## src/rtl/mesh_nic.sv

```systemverilog
// Mesh network interface: packs PE requests into 64-bit packets for the router's
// local input and unpacks packets addressed to this tile for the PE.

module mesh_nic_fifo #(
    parameter int WIDTH = 64,
    parameter int DEPTH = 4
) (
    input  logic             clk,
    input  logic             reset,
    input  logic             push,
    input  logic [WIDTH-1:0] wdata,
    input  logic             pop,
    output logic             full,
    output logic             empty,
    output logic [WIDTH-1:0] rdata
);
    localparam int PTR_W = $clog2(DEPTH);
    localparam logic [PTR_W:0]   FULL_CNT = (PTR_W+1)'(DEPTH);
    localparam logic [PTR_W:0]   CNT_ONE  = 1;
    localparam logic [PTR_W-1:0] PTR_ONE  = 1;

    logic [PTR_W-1:0] wr_ptr_q, wr_ptr_d, rd_ptr_q, rd_ptr_d;
    logic [PTR_W:0]   count_q, count_d;
    logic [WIDTH-1:0] mem_q [DEPTH];
    logic [WIDTH-1:0] mem_d [DEPTH];
    logic             do_push, do_pop;

    assign full    = (count_q == FULL_CNT);
    assign empty   = (count_q == '0);
    assign do_push = push && !full;
    assign do_pop  = pop && !empty;
    // Stale storage is masked while empty, so outputs read zero after reset.
    assign rdata   = empty ? '0 : mem_q[rd_ptr_q];

    always_comb begin
        wr_ptr_d = wr_ptr_q;
        rd_ptr_d = rd_ptr_q;
        mem_d    = mem_q;
        if (do_push) begin
            mem_d[wr_ptr_q] = wdata;
            wr_ptr_d        = wr_ptr_q + PTR_ONE;
        end
        if (do_pop) begin
            rd_ptr_d = rd_ptr_q + PTR_ONE;
        end
        case ({do_push, do_pop})
            2'b10:   count_d = count_q + CNT_ONE;
            2'b01:   count_d = count_q - CNT_ONE;
            default: count_d = count_q;
        endcase
    end

    always_ff @(posedge clk) begin
        if (reset) begin
            wr_ptr_q <= '0;
            rd_ptr_q <= '0;
            count_q  <= '0;
        end else begin
            wr_ptr_q <= wr_ptr_d;
            rd_ptr_q <= rd_ptr_d;
            count_q  <= count_d;
        end
    end

    always_ff @(posedge clk) begin
        mem_q <= mem_d;
    end
endmodule

module mesh_nic #(
    parameter int PACKET_WIDTH = 64,
    parameter int X_ID         = 0,
    parameter int Y_ID         = 0,
    parameter int FIFO_DEPTH   = 4
) (
    input  logic                    clk,
    input  logic                    reset,
    input  logic                    pe_req_valid,
    output logic                    pe_req_ready,
    input  logic [1:0]              pe_dest_x,
    input  logic [1:0]              pe_dest_y,
    input  logic [31:0]             pe_payload,
    output logic                    peso,
    output logic [PACKET_WIDTH-1:0] pedo,
    input  logic                    peri,
    input  logic                    pesi,
    input  logic [PACKET_WIDTH-1:0] pedi,
    output logic                    pero,
    output logic                    pe_rsp_valid,
    input  logic                    pe_rsp_ready,
    output logic [1:0]              pe_rsp_src_x,
    output logic [1:0]              pe_rsp_src_y,
    output logic [7:0]              pe_rsp_seq,
    output logic [31:0]             pe_rsp_payload,
    output logic [7:0]              err_count
);
    localparam logic [1:0] MY_X = 2'(X_ID);
    localparam logic [1:0] MY_Y = 2'(Y_ID);

    logic [7:0]              seq_ctr_q, seq_ctr_d;
    logic [7:0]              err_count_q, err_count_d;
    logic                    inj_full, inj_empty, inj_push, inj_pop;
    logic                    ej_full, ej_empty, ej_push, ej_pop, ej_accept, dest_match;
    logic [PACKET_WIDTH-1:0] inj_pkt, ej_head;
    logic                    ej_rsvd_unused;

    assign pe_req_ready = !inj_full;
    assign inj_push     = pe_req_valid && pe_req_ready;
    assign inj_pkt      = {pe_dest_x, pe_dest_y, MY_X, MY_Y, seq_ctr_q, 16'h0, pe_payload};
    assign peso         = !inj_empty;
    assign inj_pop      = peso && peri;

    mesh_nic_fifo #(.WIDTH(PACKET_WIDTH), .DEPTH(FIFO_DEPTH)) u_inj_fifo (
        .clk   (clk),
        .reset (reset),
        .push  (inj_push),
        .wdata (inj_pkt),
        .pop   (inj_pop),
        .full  (inj_full),
        .empty (inj_empty),
        .rdata (pedo)
    );

    // Misaddressed packets are still handshaken so they cannot wedge the router.
    assign pero       = !ej_full;
    assign ej_accept  = pesi && pero;
    assign dest_match = (pedi[63:60] == {MY_X, MY_Y});
    assign ej_push    = ej_accept && dest_match;
    assign pe_rsp_valid = !ej_empty;
    assign ej_pop     = pe_rsp_valid && pe_rsp_ready;

    mesh_nic_fifo #(.WIDTH(PACKET_WIDTH), .DEPTH(FIFO_DEPTH)) u_ej_fifo (
        .clk   (clk),
        .reset (reset),
        .push  (ej_push),
        .wdata (pedi),
        .pop   (ej_pop),
        .full  (ej_full),
        .empty (ej_empty),
        .rdata (ej_head)
    );

    assign pe_rsp_src_x   = ej_head[59:58];
    assign pe_rsp_src_y   = ej_head[57:56];
    assign pe_rsp_seq     = ej_head[55:48];
    assign pe_rsp_payload = ej_head[31:0];
    assign ej_rsvd_unused = ^{ej_head[63:60], ej_head[47:32]};
    assign err_count      = err_count_q;

    always_comb begin
        seq_ctr_d   = seq_ctr_q;
        err_count_d = err_count_q;
        if (inj_push) begin
            seq_ctr_d = seq_ctr_q + 8'd1;
        end
        if (ej_accept && !dest_match && (err_count_q != 8'hFF)) begin
            err_count_d = err_count_q + 8'd1;
        end
    end

    always_ff @(posedge clk) begin
        if (reset) begin
            seq_ctr_q   <= '0;
            err_count_q <= '0;
        end else begin
            seq_ctr_q   <= seq_ctr_d;
            err_count_q <= err_count_d;
        end
    end
endmodule
```

## config.mk

```make
export PLATFORM = asap7
export DESIGN_NAME = mesh_nic
export DESIGN_NICKNAME = d
export VERILOG_FILES = /design/src/rtl/mesh_nic.sv
export SDC_FILE = /design/constraint.sdc
export NUM_CORES = 1
export LEC_CHECK = 0
export BUFFER_PORTS_ARGS = -buffer_cell BUFx2_ASAP7_75t_R
export CAP_MARGIN = 20
export CORE_ASPECT_RATIO = 1.75
export CORE_MARGIN = 1.2
export CORE_UTILIZATION = 55
export CORNER = WC
export CTS_BUF_LIST = BUFx16f_ASAP7_75t_R
export DETAILED_ROUTE_END_ITERATION = 10
export PLACE_DENSITY = 0.73
export SLEW_MARGIN = 10
export SYNTH_ARGS = -nofsm -noshare
export SYNTH_HDL_FRONTEND = slang
export SYNTH_SLANG_ARGS = --single-unit
export TNS_END_PERCENT = 20
```

## constraint.sdc

```tcl
# times in ps, capacitances in fF
create_clock -name clk -period 720 [get_ports clk]
set_clock_uncertainty 5 [all_clocks]
set_input_delay 0 -clock clk [delete_from_list [all_inputs] [get_ports clk]]
set_output_delay 0 -clock clk [all_outputs]
set_load 10 [all_outputs]
```

-- Word-level counts from Yosys, hierarchy flattened
Cells that the tools add are included.
- register bits: 542
- add/subtract/negate cells: 10
- order comparisons: 6
- equality and inequality tests: 7
- mux-type cells: 16
- bitwise operators: 4
- reductions and logical operators: 23
- operator list (operator ; count):
    bitwise mux 256 bit ; 2
    2-to-1 mux 64 bit ; 5
    binary-select mux 64 bit (select 2 bit) ; 2
    demux 64 bit (select 2 bit) ; 2
    2-to-1 mux 60 bit ; 3
    adder 8 x 1 -> 8 bit, second input constant ; 2
    logical AND 1 bit ; 13
    greater-or-equal comparator 3 bit, second input constant ; 4
    inverter 2 -> 3 bit ; 4
    one-hot mux 3 bit (2 select lines) ; 2
    adder 2 x 1 -> 2 bit, second input constant ; 4
    != test 8 bit, second input constant ; 1
    adder 3 x 1 -> 3 bit, second input constant ; 2
    equality test 3 bit, second input constant ; 2
    zero test 3 bit ; 2
    < comparator 3 x 1 -> 1 bit, second input constant ; 2
    subtractor 3 x 1 -> 3 bit, second input constant ; 2
    zero test 1 bit ; 5
    equality test 2 x 1 -> 1 bit, second input constant ; 2
    equality test 2 bit, second input constant ; 2
    zero test 4 bit ; 1
    nonzero test 2 bit ; 2

-- Depth between registers and ports, before layout
Gate-level depths: netlist of the first run.
- word-level depth: 7
- mapped depth: 8
- gate-level depth less buffers: 5

-- Hierarchy
A second synthesis of the first run with hierarchy kept.
- cells, all modules: 2870
- area, all modules: 368.772 µm²
- modules (own cells, without submodules) (module ; instances ; cells each ; area each (µm²) ; sequential area each (µm²)):
    mesh_nic_fifo (u_ej_fifo) ; 1 ; 1385 ; 178.474 ; 76.691
    mesh_nic_fifo (u_inj_fifo) ; 1 ; 1382 ; 177.920 ; 76.691
    mesh_nic ; 1 ; 103 ; 12.378 ; 4.666

-- Worst setup path before layout of the first run
No wires, ideal clock.
- path kind: register to register
- start point: register u_inj_fifo.count_q[2]
- end point: register seq_ctr_q[6]
- arrival: 403.4 ps
- data required time: 686.7 ps
- path slack: 283.4 ps
- stages on the path, launching flop included: 6
- buffers on the path: 0
- cell sequence: DFFHQNx1 INVx1 AND3x1 INVx1 AND4x1 OA21x2
- longest elaborated chain between the ends: 3
- RTL lines (what ; line ; text):
    start: declaration ; 23 ; logic [PTR_W:0] count_q, count_d;
    start signal: assignment ; 61 ; count_q <= count_d;
    equality test 3 bit ; 28 ; assign full = (count_q == FULL_CNT);
    zero test 1 bit ; 107 ; assign pe_req_ready = !inj_full;
    named net pe_req_ready ; 79 ; output logic pe_req_ready,
    logical AND 1 bit ; 108 ; assign inj_push = pe_req_valid && pe_req_ready;
    end signal: assignment ; 166 ; seq_ctr_q <= seq_ctr_d;
    end: declaration ; 100 ; logic [7:0] seq_ctr_q, seq_ctr_d;
The timed path passes the listed nets, and every way through them passes these cells.
A chain may end at the register's enable or synchronous reset.

-- Final worst setup path of the first run
- start point: register u_ej_fifo.rd_ptr_q[1]
- end point: output port pe_rsp_seq[0]
- longest elaborated chain between the ends: 5
- RTL lines (what ; line ; text):
    start: declaration ; 22 ; logic [PTR_W-1:0] wr_ptr_q, wr_ptr_d, rd_ptr_q, rd_ptr_d;
    start signal: assignment ; 60 ; rd_ptr_q <= rd_ptr_d;
    inverter 2 -> 3 bit (implied by the code) ; 33 ; assign rdata = empty ? '0 : mem_q[rd_ptr_q];
    binary-select mux 64 bit (select 2 bit) ; 33 ;
    2-to-1 mux 60 bit (implied by the code) (2 in series) ; 33 ;
    2-to-1 mux 60 bit ; 33 ;
    end: declaration ; 93 ; output logic [7:0] pe_rsp_seq,
No other way between the ends. The select of a mux whose other input is x is not followed.

==> results of run 1 <==
-- sequential cells by signal, summed over array words and instances, names as in the netlist --
register / flops
seq_ctr_q: 8
u_inj_fifo.mem_q: 176
u_inj_fifo.wr_ptr_q: 2
u_ej_fifo.count_q: 3
u_ej_fifo.wr_ptr_q: 2
err_count: 8
u_inj_fifo.rd_ptr_q: 2
u_inj_fifo.count_q: 3
u_ej_fifo.mem_q: 176
u_ej_fifo.rd_ptr_q: 2
-- worst register-to-register path, stage by stage (launching register included) --
cell,delay (ps)
DFFHQNx1,118
AND2x2,63
AOI211x1,96
BUFx3,147
AOI21x1,86
AO21x1,43
BUFx2,29
-- layout make-up --
class | instances | area [µm²] | area share
tie cells | 20 | 0.875 | 0.00283
flip-flops and latches | 382 | 112 | 0.361
inverters | 283 | 12.4 | 0.0402
multi-input cells | 1273 | 129 | 0.418
well taps | 216 | 6.30 | 0.0204
clock buffers | 22 | 7.06 | 0.0228
repair buffers | 540 | 40.2 | 0.130
clock inverters | 14 | 1.52 | 0.00490
-- timing repair --
action,4_1_cts,5_1_grt
hold buffers,304,0
endpoints found under the hold margin,336,0
setup buffers,0,0
-- cells by family after synthesis --
family,after synthesis,share of synthesized area
AO/OA/AOI/OAI,841,0.325
XOR/XNOR,6,0.00356
buffers and inverters,517,0.109
flip-flops,382,0.412
other,1,0.000162
AND/OR/NAND/NOR,426,0.150
-- layer usage --
| metal | up-vias | wire length (µm) |
|---|---|---|
| M3 | 1278 | 3360 |
| M4 | 118 | 643 |
| M1 | 8134 | - |
| M2 | 11300 | 2120 |
| M7 | - | 0 |
| M5 | 0 | 102 |
| M6 | 0 | 0 |
-- synth_stat cells, types with 5 or more instances --
master	instances
DFFHQNx1	382
AO21x1	296
OR4x1	50
INVx1	283
NAND2x1	181
OR3x1	10
AND2x2	14
AND4x1	134
BUFx2	229
AND3x1	15
NOR2x1	12
AOI21x1	164
XNOR2x2	5
OA21x2	180
OA211x2	182
-- worst max path at each step --
stage	slack [ps]	depth (start not counted)	end
finish	111	4	pe_rsp_seq[0]
global route	87	4	pe_rsp_seq[0]
CTS	118	4	pe_rsp_seq[0]
floorplan	283	5	seq_ctr_q[6]$_SDFFE_PP0P_
detailed placement	159	5	u_ej_fifo.mem_q[154]$_DFFE_PP_
global placement	167	5	u_ej_fifo.mem_q[155]$_DFFE_PP_
-- stage by stage --
| stage | cells | setup slack, ps |
|---|---|---|
| 4_1_cts | 2750 | 118 |
| 3_3_place_gp | 2410 | 167 |
| 6_report | 2750 | 111 |
| 2_1_floorplan | 2192 | 283 |
| 5_1_grt | 2750 | 86.8 |
| 3_5_place_dp | 2410 | 159 |
-- power by group --
| group | internal (W) | switching (W) | total (W) |
|---|---|---|---|
| combinational | 0.000187 | 0.000180 | 0.000370 |
| clock | 0.000172 | 0.000175 | 0.000347 |
| sequential | 0.000670 | 0.0000582 | 0.000729 |
| total | 0.00103 | 0.000413 | 0.00145 |
-- layout by cell type, fill, tap and decap left out, drive strengths merged --
| master | synthesis | layout |
|---|---|---|
| OA21 | 180 | 180 |
| NAND2 | 181 | 181 |
| AO32 | 1 | 1 |
| AOI211 | 4 | 4 |
| AO21 | 296 | 296 |
| OR5 | 2 | 2 |
| DFFHQN | 382 | 382 |
| AOI221 | 1 | 1 |
| NAND3 | 3 | 3 |
| OA31 | 3 | 3 |
| XOR2 | 1 | 1 |
| NOR3 | 3 | 3 |
| OAI21 | 4 | 4 |
| OR2 | 2 | 2 |
| NOR2 | 12 | 12 |
| OR4 | 50 | 50 |
| AND3 | 15 | 15 |
| OR3 | 10 | 10 |
| TIELO | 1 | 20 |
| BUF | 234 | 562 |
| INV | 283 | 295 |
| AO221 | 2 | 2 |
| CKINVDC | 0 | 2 |
| OA211 | 182 | 182 |
| AO31 | 4 | 4 |
| AOI21 | 164 | 164 |
| XNOR2 | 5 | 5 |
| AND4 | 134 | 134 |
| AND2 | 14 | 14 |
==> metrics, run 1 <==
M4 GRT Util 0.0226; clock sink count 382; Die Ht 31.7 µm; Row Count 108; Final min period 609 ps; Max Root-Sink Buffers 3; Vias 20900; Cell Area, Synth 270 µm²; design area 309 µm²; DRC 0; Slew @ Worst Pin 286 ps; worst path bufs/invs 2; port bufs 189; Cell Pwr Density 4670 mW/mm²; via density per instance 7.59; Reg2Reg Setup Slack 126 ps; crit path cell chain INVx2, OA211x2, OA21x2, BUFx2; H-tree depth 1; Hold Startpoint pe_payload[31]; Synth async-reset ratio 0; final wirelength 6220 µm; Worst path slowest cell DFFHQNx2; I/O pins 226; vias in the first global route 19800; CTS buffer count 20; RR Startpoint u_ej_fifo.count_q[0]$_SDFFE_PP0P_; RSZ-0062 raised after global routing false; Crit. End Element output pin; grt M3 use 0.278; post-cts resize count 0; grt M2 use 0.266; Synthesis Warnings 1; Main synth FF type DFFHQNx1; Worst VDD drop 4.58 mV; Worst Hold Class input pin to flop; largest net degree at the start of global routing 76; fmax 1640 MHz; die span in x 19.2 µm; hold path cells 5; Clock Pin Slew Worst Setup and Hold Paths 27 ps; Hold Path Sink u_inj_fifo.mem_q[95]$_DFFE_PP_; Worst-Skew Late Latency 103 ps; Leakage Power 3840 nW; Distinct cells, synth 30; CP Launch Point u_ej_fifo.rd_ptr_q[1]$_SDFFE_PP0P_; Sum Neg Setup Slack 0 ps; Avg Cell Area, Syn 0.124 µm²; Crit Path Category flop to output pin; TritonCTS clock tree built; gr usage total 0.121; Min Hold Slack 5.38 ps; Avg WL per Cell 2.26 µm; area share of the largest cell type after synthesis 0.412; GRT overflow 0; Gate Count Post-Synth 2173; Initial Util 0.556; clk root buf BUFx16f; Max-Slew Margin vs Limit 0.105; Req. time, crit path 715 ps; MaxCap Viol Count 0; share of cells above drive strength 1 0.385; Layout area overhead 14.4%; flops & latches, synth 382; Util after Layout 0.636; Power, Total 0.00145 W; first-pass GRT wire length 9860 µm; CP peak stage delay 144 ps; worst path arrival time 604 ps; outcome finished, final reports clean; Synth area leaders DFFHQNx1 (41%), AO21x1 (9.6%), OA211x2 (7.9%), AOI21x1 (7.1%), OA21x2 (6.8%); RePlAce Congestion 0.534; CP delay by family, top buffers and inverters; DP HPWL 3700 µm; Tcrit/Tclk final 0.845; core box area 487 µm²; Worst Path Max Fanout 44; DRT Pass-1 Iters 4; CP Launch Type flop; Synth area leader DFFHQNx1; reg2reg path depth 6; Setup-failing EPs final 0; fin nets 2626; Fill cells 2515; drt initial violations 522; die area 608 µm²; sequential area share after synthesis 0.412; worst r2r dst u_ej_fifo.mem_q[218]$_DFFE_PP_; final hold violation count 0; final count of pins violating max slew 0; placed cell area 279 µm²; GR peak layer M3; ANT nets after route 0; antenna fix cells 0
Power figures use the tool's default switching activity.
==> run 2: changes to the inputs <==
Clock period 720 ps to 600 ps, I/O delays scaled along.
==> metrics, run 2 (synthesized netlist as in run 1, its figures left out) <==
M3 WL 3360 µm; Avg WL per Cell 2.27 µm; Sequential Power Share 0.502; die area 608 µm²; post-CTS setup buffers 0; final wirelength 6250 µm; Row Count 108; WL M2 2090 µm; hold path cells 5; Slew @ Worst Pin 261 ps; commonest non-fill, non-tap cell in the layout BUFx2; CP Launch Point u_ej_fifo.rd_ptr_q[0]$_SDFFE_PP0P_; M4 wire len 696 µm; final hold violation count 0; Clock Pin Slew Worst Setup and Hold Paths 27 ps; outcome finished, final reports clean; hold-fix buffers at CTS 288; Comb power frac 0.258; Crit path top cell by count BUFx2; DP HPWL 3770 µm; largest net degree at the start of global routing 78; first-pass GRT wire length 9810 µm; switching power share of the total 0.283; Worst path slowest cell DFFHQNx3; die span in x 19.2 µm; Layout area overhead 14.8%; clock sink count 382; antenna fix cells 0; Worst Path Max Fanout 25; placed cell area 281 µm²; GRT overflow 0; Crit Path Category flop to output pin; DRC 0; Worst-Skew Late Latency 103 ps; fmax 1750 MHz; CP Launch Type flop; Pint 0.00124 W; core box area 487 µm²; worst path arrival time 567 ps; Vias 21000; Reg2Reg Setup Slack 68 ps; Final min period 572 ps; Leakage Power 3890 nW; reg2reg path depth 6; DRT Pass-1 Iters 4; RSZ-0062 raised after global routing false; Tcrit/Tclk final 0.953; RePlAce Congestion 0.539; MaxCap Viol Count 0; post-cts resize count 0; most frequent cells in the layout BUFx2 (504), DFFHQNx1 (376), AO21x1 (296); Worst VDD drop 5.02 mV; H-tree depth 1; design area 310 µm²; CTS buffer count 20; share of cells above drive strength 1 0.386; Sum Neg Setup Slack 0 ps; vias in the first global route 19700; Initial Util 0.556; Max Root-Sink Buffers 3; port bufs 189; via density per instance 7.61; Crit. End Element output pin; worst r2r dst u_ej_fifo.mem_q[213]$_DFFE_PP_; drt initial violations 517; Worst Hold Class input pin to flop; clk root buf BUFx16f; NetSw 0.000492 W; Req. time, crit path 595 ps; CP peak stage delay 160 ps; Cell Pwr Density 5600 mW/mm²; Hold Path Sink u_inj_fifo.mem_q[130]$_DFFE_PP_; ANT nets after route 0; largest registers u_ej_fifo.mem_q x176, u_inj_fifo.mem_q x176; Hold Startpoint pe_payload[2]; Die Ht 31.7 µm; RR Startpoint u_ej_fifo.count_q[1]$_SDFFE_PP0P_; Setup-failing EPs final 0; I/O pins 226; final count of pins violating max slew 0; gr usage total 0.121; crit path cell chain BUFx6f, BUFx2, NAND2x1, OA211x2, OA21x2, BUFx2; Max-Slew Margin vs Limit 0.184; clock share of power 0.241; fin nets 2632; TritonCTS clock tree built
## run 2: stage by stage
step,util,instances,total power (W),hold WS (ps),setup slack [ps]
after floorplan,-,2192,0.00125,-12.0,163
after global placement,0.578,2432,0.00130,39.8,94.3
after detailed placement,0.578,2432,0.00131,40.5,90.9
after CTS,0.638,2754,0.00174,0.0223,26.1
after global routing,0.638,2754,0.00178,2.18,13.3
final,0.638,2754,0.00174,4.23,28.2
## run 2: worst max-delay path by stage
stage	endpoint	slack (ps)	cells after the start
2_1_floorplan	seq_ctr_q[6]$_SDFFE_PP0P_	163	5
3_3_place_gp	u_ej_fifo.mem_q[154]$_DFFE_PP_	94	6
3_5_place_dp	u_ej_fifo.mem_q[154]$_DFFE_PP_	91	6
4_1_cts	pe_rsp_payload[7]	26	6
5_1_grt	pe_rsp_payload[7]	13	6
6_report	pe_rsp_payload[7]	28	6
## run 2: layer usage
layer / vias to the layer above / track usage / part of all wire
M3: 1366 / 0.279 / 0.54
M2: 11400 / 0.260 / 0.33
M4: 104 / 0.0270 / 0.11
M7: - / 0 / 0
M5: 0 / 0.0155 / 0.016
M6: 0 / 0 / 0
M1: 8144 / - / -
## run 2: critical path, delay by kind of cell (launching register included)
kind                   cells  cell delay, ps
buffers and inverters      3             188
AND/OR/NAND/NOR            1              26
AO/OA/AOI/OAI              2              74
flip-flops                 1             160
## run 2: final cells by class
type,instances,area (µm²)
Clock buffer,23,7.38
Clock inverter,11,1.05
Fill cell,2461,176
Inverter,283,12.4
Multi-Input combinational cell,1273,129
Sequential cell,382,112
Tap cell,216,6.30
Tie cell,20,0.875
Timing Repair Buffer,546,41.5
## run 2: power by group through the flow
stage          logic (W)  registers, W  clock network [W]
3_5_place_dp    0.000413      0.000893                  0
5_1_grt         0.000470      0.000879           0.000435
2_1_floorplan   0.000369      0.000884                  0
4_1_cts         0.000446      0.000873           0.000421
6_report        0.000448      0.000872           0.000419
3_3_place_gp    0.000408      0.000891                  0
